File: config.mk
export PLATFORM = asap7
export DESIGN_NAME = demux_frame_sequencer
export DESIGN_NICKNAME = d
export VERILOG_FILES = /design/src/rtl/demux_seq_pkg.sv /design/src/rtl/demux_frame_sequencer.sv
export SDC_FILE = /design/constraint.sdc
export NUM_CORES = 1
export LEC_CHECK = 0
export ABC_AREA = 1
export BUFFER_PORTS_ARGS = -buffer_cell BUFx2_ASAP7_75t_R
export CORE_UTILIZATION = 51
export CORNER = WC
export CTS_BUF_LIST = BUFx16f_ASAP7_75t_R
export CTS_CLUSTER_DIAMETER = 50
export DETAILED_ROUTE_END_ITERATION = 10
export HOLD_SLACK_MARGIN = 2.0
export MAX_ROUTING_LAYER = M5
export PLACE_DENSITY = 0.76
export SLEW_MARGIN = 30
export SYNTH_ARGS = -nofsm -noshare
export SYNTH_HDL_FRONTEND = slang
export SYNTH_SLANG_ARGS = --single-unit
File: constraint.sdc
# times in ps, capacitances in fF
create_clock -name clk -period 310 [get_ports clk]
set_input_delay 62 -clock clk [delete_from_list [all_inputs] [get_ports clk]]
set_output_delay 62 -clock clk [all_outputs]
set_load 5 [all_outputs]
File: src/rtl/demux_seq_pkg.sv
// Shared definitions for the demux frame sequencer: FSM state encodings and
// the fixed field widths of the serial frame.
package demux_seq_pkg;

    localparam int ADDR_BITS = 3;
    localparam int COUNT_W   = 8;

    typedef logic [2:0] state_t;

    localparam state_t ST_IDLE    = 3'd0;
    localparam state_t ST_ADDR    = 3'd1;
    localparam state_t ST_DATA    = 3'd2;
    localparam state_t ST_STOP    = 3'd3;
    localparam state_t ST_RECOVER = 3'd4;

endpackage

File: src/rtl/demux_frame_sequencer.sv
// Deframes a serial stream (start, 3-bit address, payload, stop) into a
// registered channel select S and a payload bit I for a 1:8 demultiplexer.
module demux_frame_sequencer
    import demux_seq_pkg::*;
#(
    parameter int DATA_BITS = 4
) (
    input  logic               clk,
    input  logic               rst_n,
    input  logic               rx_in,
    output logic [2:0]         S,
    output logic               I,
    output logic               frame_active,
    output logic               frame_done,
    output logic               frame_err,
    output logic [COUNT_W-1:0] frame_count
);

    localparam int CNT_W = $clog2((DATA_BITS > ADDR_BITS) ? DATA_BITS : ADDR_BITS);
    localparam logic [CNT_W-1:0] ADDR_LAST = CNT_W'(ADDR_BITS - 1);
    localparam logic [CNT_W-1:0] DATA_LAST = CNT_W'(DATA_BITS - 1);

    state_t                 state;
    logic [CNT_W-1:0]       bit_cnt;
    logic [ADDR_BITS-1:0]   addr_shift;
    logic [ADDR_BITS-1:0]   addr_next;

    assign addr_next = {addr_shift[ADDR_BITS-2:0], rx_in};

    // S is only ever loaded on the last address edge so it survives errors
    // and idle gaps; I is cleared at the stop edge so the demux idles low.
    always_ff @(posedge clk or negedge rst_n) begin
        if (!rst_n) begin
            state        <= ST_IDLE;
            bit_cnt      <= '0;
            addr_shift   <= '0;
            S            <= '0;
            I            <= 1'b0;
            frame_active <= 1'b0;
            frame_done   <= 1'b0;
            frame_err    <= 1'b0;
            frame_count  <= '0;
        end else begin
            frame_done <= 1'b0;
            frame_err  <= 1'b0;
            case (state)
                ST_IDLE: begin
                    if (!rx_in) begin
                        state   <= ST_ADDR;
                        bit_cnt <= '0;
                    end
                end
                ST_ADDR: begin
                    addr_shift <= addr_next;
                    if (bit_cnt == ADDR_LAST) begin
                        S       <= addr_next;
                        state   <= ST_DATA;
                        bit_cnt <= '0;
                    end else begin
                        bit_cnt <= bit_cnt + 1'b1;
                    end
                end
                ST_DATA: begin
                    I            <= rx_in;
                    frame_active <= 1'b1;
                    if (bit_cnt == DATA_LAST) begin
                        state   <= ST_STOP;
                        bit_cnt <= '0;
                    end else begin
                        bit_cnt <= bit_cnt + 1'b1;
                    end
                end
                ST_STOP: begin
                    I            <= 1'b0;
                    frame_active <= 1'b0;
                    if (rx_in) begin
                        frame_done  <= 1'b1;
                        frame_count <= frame_count + 1'b1;
                        state       <= ST_IDLE;
                    end else begin
                        frame_err <= 1'b1;
                        state     <= ST_RECOVER;
                    end
                end
                ST_RECOVER: begin
                    if (rx_in) begin
                        state <= ST_IDLE;
                    end
                end
                default: begin
                    state <= ST_IDLE;
                end
            endcase
        end
    end

endmodule

==> key figures, run 1 <==
Run status
  • Status: finished with violations
  • Failing checks: setup timing

Detailed routing
  • Residual DRC: 0
  • Pre-Repair DR Iteration Count: 2
  • Via density: 5.00
  • M4 routed WL: 23 µm
  • Post-Route WL: 286 µm
  • Post-route ant nets: 0
  • Wire per inst: 1.29 µm
  • Wire length on M3: 141 µm
  • 1st-iter DRT viols: 34
  • M2 WL: 108 µm
  • Via count: 1111

Setup path
  • Crit-path max cell delay: 112 ps
  • Crit path kind: flip-flop to flip-flop
  • CP arrival: 337 ps
  • Worst endpoint required time: 332 ps
  • Cell chain of the critical path: NOR2x1 -> NAND2x2 -> BUFx6f -> INVx5 -> AO21x1 -> AND2x2
  • Nature of the critical path startpoint: flip-flop
  • Worst-path fanout max: 4
  • Setup crit end kind: flip-flop
  • Slowest CP cell: DFFASRHQNx1

Placed design
  • Placement Setup Slack: -15.4 ps
  • Post-DP Area: 21.5 µm²
  • Dpl cells: 208
  • Final Wtd Congestion: 0.523
  • DP HPWL: 204 µm
  • Port bufs: 17

Power
  • Leak pwr: 245 nW
  • Max IR drop VDD: 13.5 mV
  • Power per cell area: 19600 nW/µm²
  • Overall power: 0.000464 W

Clock network
  • Worst-Skew Late Latency: 51 ps
  • CTS H-tree lvls: 1
  • Clk root buf: BUFx16f
  • Clock buffer count from CTS: 3
  • Longest Clk Path Bufs: 2
  • CTS Sinks: 22
  • Hold-fix buffers at CTS: 0
  • Clock slew at reported path FFs: 16 ps
  • TritonCTS clock tree: built

Die
  • Die Wd: 7.75 µm
  • Number of I/O pins: 18
  • Row cnt: 20
  • Initial Util: 55.0%
  • Die area: 60.0 µm²
  • Core Box Area: 30.6 µm²
  • Die Y: 7.75 µm

STA
  • RSZ-0062 raised after global routing: true
  • Tmin final: 315 ps
  • Final Max Tran Viols: 0
  • Layout Skew: 2.84 ps
  • FMAX: 3170 MHz
  • Final Setup Violations: 2
  • Final worst slack: -5.07 ps
  • Hold Fails Final Rpt: 0
  • Final Cycle Share: 102%
  • Hold_ws: 35.1 ps
  • Headroom to the max-slew limit: 54.4%
  • Worst-Margin Slew: 146 ps

Global routing
  • Total track usage: 8.12%
  • Vias in the first global route: 1101
  • First-pass GRT wire length: 478 µm
  • GR Overflow Total: 0
  • Pin count of the biggest net entering global routing: 23

Layout
  • Post-route insts no fill: 222
  • Area growth from synthesis to layout: 40.6%
  • Commonest non-fill, non-tap cell in the layout: BUFx2
  • Diode count: 0
  • Share of layout cells above drive strength 1: 40.1%
  • # fillers: 135
  • Area occupied by multi-input gates: 6.95 µm²
  • Commonest non-fill, non-tap cells in the layout: BUFx2 (30), DFFASRHQNx1 (22), TIEHIx1 (22), INVx1 (22), NOR2x1 (14)
  • Design area: 23.7 µm²
  • Nets: 186
  • Register area: 8.34 µm²

Synth
  • Post-synthesis cell count: 114
  • Most used DFF post-synth: DFFASRHQNx1
  • Cell area after synthesis: 16.9 µm²
  • Ys Warns: 1
  • Seq/Total Area, Yosys: 49.5%
  • Distinct cell type count after synthesis: 30
  • Avg Cell Area, Syn: 0.148 µm²
  • Ys async rst share: 100%
  • Seq cells post-synth: 22

Hold path
  • HP Class: primary input to asynchronous set/reset pin

Job
  • Number of max-cap violations: 0
timing repair:
item,in CTS,in global routing
cloned,0,0
resized for setup,6,7
endpoints found under the setup margin,10,17
pin swaps,3,3
setup buffers,6,4
synth_stat cells, types with 2 or more instances:
library cell   n  area share, %
NOR3x1         3            2.9
INVx1         24            6.2
INVx4          2            1.0
AOI21x1        5            3.5
DFFASRHQNx1   22             49
AO21x1         7            3.6
XOR2x2         4            3.8
NAND2x1        7            3.6
NOR2x1        16            8.3
AND2x2         3            1.6
NAND2x2        2            1.7
per-layer routing:
| metal | vias up | track usage, % | share of wire, % |
|---|---|---|---|
| M2 | 586 | 14.1 | 38 |
| M5 | 0 | 2.65 | 4.5 |
| M1 | 454 | - | - |
| M4 | 16 | 1.96 | 8.0 |
| M6 | 0 | - | 0 |
| M7 | - | - | 0 |
| M3 | 55 | 11.9 | 49 |
final timing paths:
check,startpoint,to,cells past startpoint,slack [ps]
setup / recovery,state[0],frame_count[2],6,-5
hold / removal,rst_n,frame_count[1],1,35
setup reg to reg,state[0],frame_count[2],6,-5
hold reg to reg,frame_count[6],frame_count[6],1,84
max in group asynchronous,rst_n,bit_cnt[1],1,243
min in group clk,rx_in,addr_shift[0],3,84
power by group:
part,internal [W],total [W],switching (W)
clock,0.0000534,0.0000783,0.0000248
combinational,0.000118,0.000266,0.000148
sequential,0.000103,0.000120,0.0000165
total,0.000275,0.000464,0.000189
flip-flops by register name, indices dropped and copies added (netlist names):
signal        count
I                 1
S                 3
addr_shift        2
bit_cnt           2
frame_active      1
frame_count       8
frame_done        1
frame_err         1
state             3
through the flow:
| stage | TNS (ps) | utilization (%) |
|---|---|---|
| after floorplan | -20.4 | - |
| after global placement | -6.50 | 70.2 |
| after detailed placement | -40.4 | 70.2 |
| after CTS | -5.39 | 75.7 |
| after global routing | -62.9 | 77.4 |
| final | -9.25 | 77.4 |
worst max-delay path: cells and delay by family (launching register included):
kind	cells	cell delay (ps)
compound gates	1	25
buf+inv	2	47
simple gates	3	100
flops	1	112
kinds of logic after synthesis:
| family | Yosys count | share of synthesized area (%) |
|---|---|---|
| xor+xnor | 5 | 4.76 |
| buf+inv | 31 | 10.0 |
| other cells | 1 | 0.260 |
| compound gates | 18 | 12.2 |
| simple gates | 37 | 23.3 |
| flops | 22 | 49.5 |
area by class of cell:
| cell class | count | share of cell area (%) |
|---|---|---|
| flip-flops and latches | 22 | 35.2 |
| multi-input cells | 60 | 29.4 |
| repair buffers | 46 | 16.1 |
| inverters | 28 | 5.97 |
| well taps | 40 | 4.92 |
| clock buffers | 3 | 4.06 |
| tie cells | 22 | 4.06 |
| clock inverters | 1 | 0.308 |
Note: power is estimated with default switching activity, not from simulation.
==> run 2, diff against run 1 <==
--- a/config.mk
+++ b/config.mk
@@ -7,14 +7,15 @@
 export LEC_CHECK = 0
 export ABC_AREA = 1
 export BUFFER_PORTS_ARGS = -buffer_cell BUFx2_ASAP7_75t_R
-export CORE_UTILIZATION = 51
+export CORE_UTILIZATION = 38
 export CORNER = WC
 export CTS_BUF_LIST = BUFx16f_ASAP7_75t_R
 export CTS_CLUSTER_DIAMETER = 50
 export DETAILED_ROUTE_END_ITERATION = 10
 export HOLD_SLACK_MARGIN = 2.0
 export MAX_ROUTING_LAYER = M5
-export PLACE_DENSITY = 0.76
+export PLACE_DENSITY = 0.6
+export SETUP_SLACK_MARGIN = 30.0
 export SLEW_MARGIN = 30
 export SYNTH_ARGS = -nofsm -noshare
 export SYNTH_HDL_FRONTEND = slang
==> run 2 against run 1 <==
The flow still finishes with violations (setup timing). Cell count up 7.7%. Register-to-register slack better by 5 ps. Die area rose by 25%. Non-clock buffer count is 9 higher. Worst setup slack better by 4.6 ps. Sequential share of layout area down 2.0 points. First-iteration DRC count is 21% lower. Routed wire length up 3.1%. Power rose by 6.1%. Utilization decreased by 19 points. Sequential power about the same. Count of clock-buffer cells in the layout did not move. Critical endpoint unchanged. Highest routed layer unchanged.
==> key figures, run 2 (synthesized netlist as in run 1, its figures left out) <==
Layout
  • Register with the most flip-flops: frame_count
  • Nets: 195
  • Share of layout cells above drive strength 1: 46.6%
  • Area growth from synthesis to layout: 49.1%
  • Commonest non-fill, non-tap cells in the layout: BUFx2 (31), DFFASRHQNx1 (22), TIEHIx1 (22)
  • Largest registers: frame_count (8), S (3), state (3)
  • Diode count: 0
  • Commonest non-fill, non-tap cell in the layout: BUFx2
  • Max reg flops: 8
  • Design area: 25.1 µm²

Global routing
  • Vias in the first global route: 1151
  • First-pass GRT wire length: 499 µm
  • Pin count of the biggest net entering global routing: 23
  • Total track usage: 6.78%
  • GR Overflow Total: 0

STA
  • Final Setup Violations: 1
  • Final worst slack: -0.492 ps
  • Final Max Tran Viols: 0
  • Final Cycle Share: 100%
  • Hold_ws: 39.1 ps
  • Worst-Margin Slew: 153 ps
  • Headroom to the max-slew limit: 52.2%
  • Layout Skew: 1.88 ps
  • Tmin final: 310 ps
  • Hold Fails Final Rpt: 0
  • RSZ-0062 raised after global routing: true
  • FMAX: 3220 MHz

Clock network
  • Clock buffer count from CTS: 3
  • Hold-fix buffers at CTS: 0
  • TritonCTS clock tree: built
  • CTS Sinks: 22
  • Clock slew at reported path FFs: 15 ps
  • Longest Clk Path Bufs: 2
  • CTS H-tree lvls: 1
  • Clk root buf: BUFx16f
  • Worst-Skew Late Latency: 50 ps

Detailed routing
  • Post-route ant nets: 0
  • Post-Route WL: 295 µm
  • 1st-iter DRT viols: 27
  • Pre-Repair DR Iteration Count: 3
  • M4 routed WL: 18 µm
  • Via density: 4.98
  • Wire per inst: 1.23 µm
  • Wire length on M3: 149 µm
  • Residual DRC: 0
  • Via count: 1190
  • M2 WL: 113 µm

Placed design
  • Port bufs: 17
  • Post-DP Area: 21.6 µm²
  • DP HPWL: 214 µm
  • Final Wtd Congestion: 0.517

Setup path
  • Slowest CP cell: DFFASRHQNx1
  • FF-to-FF setup slack: -0.5 ps
  • Setup crit end kind: flip-flop
  • CP top delay family: flip-flops
  • FF-to-FF Start: state[0]
  • Cell chain of the critical path: NOR2x1 -> NAND2x2 -> BUFx6f -> INVx5 -> AO21x1 -> AND2x2
  • Worst endpoint required time: 331 ps
  • Crit path kind: flip-flop to flip-flop
  • FF-to-FF End: frame_count[2]
  • CP endpoint: frame_count[2]
  • Nature of the critical path startpoint: flip-flop
  • CP startpoint: state[0]
  • Worst-path fanout max: 4
  • Reg2Reg Depth: 6
  • WP depth: 6
  • Crit-path max cell delay: 112 ps
  • WP buf/inv: 2
  • CP arrival: 332 ps

Die
  • Die area: 75.0 µm²
  • Initial Util: 39.5%
  • Row cnt: 24
  • Number of I/O pins: 18
  • Die Wd: 8.66 µm
  • Core Box Area: 42.7 µm²
  • Die Y: 8.66 µm

Run status
  • Failing checks: setup timing
  • Status: finished with violations

Job
  • Number of max-cap violations: 0

Power
  • Max IR drop VDD: 4.38 mV
  • Leak pwr: 272 nW
  • Power per cell area: 19600 nW/µm²

Hold path
  • HP Class: primary input to asynchronous set/reset pin
run 2: cell count changes in the layout (fill, tap and decap cells not counted), sizes merged:
| cell | change |
|---|---|
| BUF | +9 |
run 2: report_power, final:
part / switching, W / internal (W)
clock network: 0.0000250 / 0.0000530
logic: 0.000155 / 0.000139
registers: 0.0000165 / 0.000103
run 2: worst min path at each step:
stage                     end           start  slack (ps)
3_3_place_gp   frame_count[6]  frame_count[6]          85
2_1_floorplan               I           rst_n          34
4_1_cts                  S[2]           rst_n          41
3_5_place_dp   frame_count[6]  frame_count[6]          86
6_report       frame_count[7]           rst_n          39
5_1_grt                  S[2]           rst_n          44
run 2: metal layers:
| metal | GRT usage, % | vias up | share of wire (%) |
|---|---|---|---|
| M1 | - | 472 | - |
| M2 | 11.3 | 654 | 38 |
| M3 | 10.4 | 48 | 51 |
| M4 | 1.47 | 16 | 6.1 |
| M5 | 2.17 | 0 | 4.7 |
| M6 | - | 0 | 0 |
| M7 | - | - | 0 |
run 2: cell type report:
class                   count  area, µm²
inverters                  28       1.50
well taps                  48       1.40
clock inverters             1     0.0583
clock buffers               3      0.962
fillers                   222       17.6
repair buffers             55       4.77
flip-flops and latches     22       8.34
multi-input cells          60       7.13
tie cells                  22      0.962
run 2: what timing repair did:
action | CTS | global route
setup buffers | 14 | 8
setup endpoints to repair | 26 | 25
pin swaps | 14 | 6
resized for setup | 27 | 7
gates cloned | 0 | 0
run 2: per-stage QoR:
step / setup WS [ps] / util (%) / power (W) / setup TNS, ps / cells
2_1_floorplan: -9.50 / - / 0.000304 / -13.8 / 135
3_3_place_gp: -6.16 / 50.6 / 0.000351 / -6.16 / 213
3_5_place_dp: -7.51 / 50.6 / 0.000353 / -12.3 / 213
6_report: -0.492 / 58.8 / 0.000493 / -0.492 / 239
5_1_grt: -9.30 / 58.8 / 0.000509 / -66.6 / 239
4_1_cts: -1.02 / 56.8 / 0.000472 / -1.02 / 231
==> run 3, diff against run 2 <==
--- a/config.mk
+++ b/config.mk
@@ -5,7 +5,6 @@
 export SDC_FILE = /design/constraint.sdc
 export NUM_CORES = 1
 export LEC_CHECK = 0
-export ABC_AREA = 1
 export BUFFER_PORTS_ARGS = -buffer_cell BUFx2_ASAP7_75t_R
 export CORE_UTILIZATION = 38
 export CORNER = WC
@@ -14,7 +13,7 @@
 export DETAILED_ROUTE_END_ITERATION = 10
 export HOLD_SLACK_MARGIN = 2.0
 export MAX_ROUTING_LAYER = M5
-export PLACE_DENSITY = 0.6
+export PLACE_DENSITY = 0.61
 export SETUP_SLACK_MARGIN = 30.0
 export SLEW_MARGIN = 30
 export SYNTH_ARGS = -nofsm -noshare
==> run 3 against run 2 <==
Critical endpoint is now frame_count[7]. Cell count down 4.6%. Sequential share of layout area up 1.4 points. Combinational power down 19%. Largest power group unchanged. Largest cell class unchanged. The flow still finishes with violations (setup timing).
==> key figures, run 3 <==
Run status
  • Status: finished with violations
  • Failing checks: setup timing

Power
  • Comb power frac: 55.3%
  • Overall power: 0.000434 W
  • Switching pwr: 0.000152 W
  • Max IR drop VDD: 5.90 mV
  • Power per cell area: 18000 nW/µm²
  • Sw Ratio: 35.0%
  • Clk network pwr share: 17.6%
  • Pint: 0.000282 W
  • Seq pwr share: 27.0%
  • Leak pwr: 276 nW

Synth
  • Most used DFF post-synth: DFFASRHQNx1
  • Ys Warns: 1
  • Largest family of logic cells by synthesized area: simple AND/OR/NAND/NOR gates
  • Ys async rst share: 100%
  • Simple-gate area share of the yosys netlist: 19.2%
  • Compound-Gate Fraction of Synth Area: 12.4%
  • Commonest cells in the synthesized netlist: INVx1 (23), DFFASRHQNx1 (22), AND2x2 (7), AO21x1 (7)
  • Synth area leader: DFFASRHQNx1
  • Area contributors post-synth: DFFASRHQNx1 (53%), INVx1 (6.4%), XNOR2x2 (4.1%)
  • Post-synthesis cell count: 108
  • Seq/Total Area, Yosys: 52.8%
  • Distinct cell type count after synthesis: 21
  • Avg Cell Area, Syn: 0.146 µm²
  • Post-synthesis xor/xnor area fraction: 6.27%
  • Share of the synthesized area in the top cell type: 52.8%
  • Cell area after synthesis: 15.8 µm²
  • Most numerous cell in the Yosys netlist: INVx1
  • Seq cells post-synth: 22
  • Adder-cell share of the synthesized area: 0%

Die
  • Number of I/O pins: 18
  • Die area: 71.4 µm²
  • Die Wd: 8.45 µm
  • Core Box Area: 39.6 µm²
  • Row cnt: 23
  • Initial Util: 39.9%
  • Die Y: 8.45 µm

Clock network
  • TritonCTS clock tree: built
  • Worst-Skew Late Latency: 50 ps
  • Hold-fix buffers at CTS: 0
  • Clk root buf: BUFx16f
  • Clock slew at reported path FFs: 15 ps
  • CTS Sinks: 22
  • Longest Clk Path Bufs: 2
  • CTS H-tree lvls: 1
  • Clock buffer count from CTS: 3

Detailed routing
  • Residual DRC: 0
  • Via count: 1149
  • Post-Route WL: 279 µm
  • 1st-iter DRT viols: 13
  • Via density: 5.04
  • Wire per inst: 1.22 µm
  • Pre-Repair DR Iteration Count: 2
  • Post-route ant nets: 0

STA
  • RSZ-0062 raised after global routing: true
  • Layout Skew: 2.00 ps
  • Final Setup Violations: 21
  • Worst-Margin Slew: 149 ps
  • Hold_ws: 36.7 ps
  • Headroom to the max-slew limit: 53.5%
  • Tmin final: 359 ps
  • Final Max Tran Viols: 0
  • Final worst slack: -48.7 ps
  • Final Cycle Share: 116%
  • FMAX: 2790 MHz
  • Hold Fails Final Rpt: 0

Setup path
  • Reg2Reg Depth: 4
  • Crit path kind: flip-flop to flip-flop
  • FF-to-FF End: frame_count[7]
  • CP arrival: 377 ps
  • Worst-path fanout max: 5
  • Worst endpoint required time: 328 ps
  • CP startpoint: frame_count[1]
  • CP endpoint: frame_count[7]
  • Setup crit end kind: flip-flop
  • FF-to-FF Start: frame_count[1]
  • FF-to-FF setup slack: -49 ps
  • Nature of the critical path startpoint: flip-flop

Layout
  • Largest registers: frame_count (8), S (3), state (3)
  • Diode count: 0
  • Share of layout cells above drive strength 1: 48.4%
  • Post-route insts no fill: 228
  • Commonest non-fill, non-tap cell in the layout: BUFx2
  • Register with the most flip-flops: frame_count
  • # fillers: 206
  • Commonest non-fill, non-tap cells in the layout: BUFx2 (29), DFFASRHQNx1 (22), TIEHIx1 (22)
  • Area growth from synthesis to layout: 52.5%
  • Max reg flops: 8
  • Nets: 186

Global routing
  • First-pass GRT wire length: 464 µm
  • Total track usage: 6.86%
  • Pin count of the biggest net entering global routing: 23
  • GR Overflow Total: 0
  • Vias in the first global route: 1053

Hold path
  • HP Class: primary input to asynchronous set/reset pin

Placed design
  • Placement Setup Slack: -54.6 ps
  • Dpl cells: 207
  • Final Wtd Congestion: 0.500
  • Port bufs: 17
  • DP HPWL: 203 µm

Job
  • Number of max-cap violations: 0
-- run 3: metal layers --
metal / share of wire [%] / GRT usage, % / vias to the layer above / routed length [µm]
M1: - / - / 469 / -
M2: 38 / 11.2 / 613 / 106
M3: 49 / 10.7 / 55 / 137
M4: 8.6 / 1.92 / 12 / 24
M5: 3.2 / 1.89 / 0 / 9
M6: 0 / - / 0 / 0
M7: 0 / - / - / 0
-- run 3: final cells by class --
cell class                 count  area, µm²  area share (%)
tie                           22      0.962            3.99
timing repair buffer          53       5.03            20.9
clock buffer                   3      0.962            3.99
tap                           46       1.34            5.57
sequential                    22       8.34            34.6
multi-input combinational     58       6.27            26.0
inverter                      23       1.14            4.72
clock inverter                 1     0.0583           0.242
-- run 3: power groups by stage --
stage	logic, W	registers [W]	clock network [W]
3_3_place_gp	0.000183	0.000121	0
6_report	0.000240	0.000117	0.0000765
2_1_floorplan	0.000141	0.000122	0
5_1_grt	0.000250	0.000119	0.0000796
3_5_place_dp	0.000185	0.000121	0
4_1_cts	0.000221	0.000118	0.0000777
-- run 3: repair_timing --
action	4_1_cts	5_1_grt
setup endpoints to repair	28	28
cloned	0	0
resized for setup	36	17
setup buffers	13	6
pin swaps	18	10
-- run 3: per-stage QoR --
stage | setup TNS, ps | instance area (µm²) | util, %
6_report | -459 | 24.1 | 60.9
3_5_place_dp | -542 | 20.3 | 51.2
5_1_grt | -639 | 24.1 | 60.9
4_1_cts | -481 | 23.1 | 58.4
2_1_floorplan | -453 | 16.7 | -
3_3_place_gp | -454 | 20.3 | 51.2
-- run 3: critical path: stages, from the launching register on --
cell and delay, ps:
DFFASRHQNx1 90, OR2x2 42, OR5x1 90, OR5x1 83, XNOR2x1 21
-- run 3: cells by family after synthesis --
kind of cell,after synthesis
and+or+nand+nor,33
buffers and inverters,27
DFF,22
AOI/OAI and AO/OA,19
xor gates and xnor gates,6
other,1
-- run 3: worst min path at each step --
stage                     depth (start not counted)              to  slack [ps]          from
after CTS                                         1  frame_count[4]          38         rst_n
final                                             1  frame_count[4]          37         rst_n
after global placement                            1    frame_active          87  frame_active
after detailed placement                          1    frame_active          89  frame_active
after global routing                              1  frame_count[5]          43         rst_n
after floorplan                                   0               I          34         rst_n
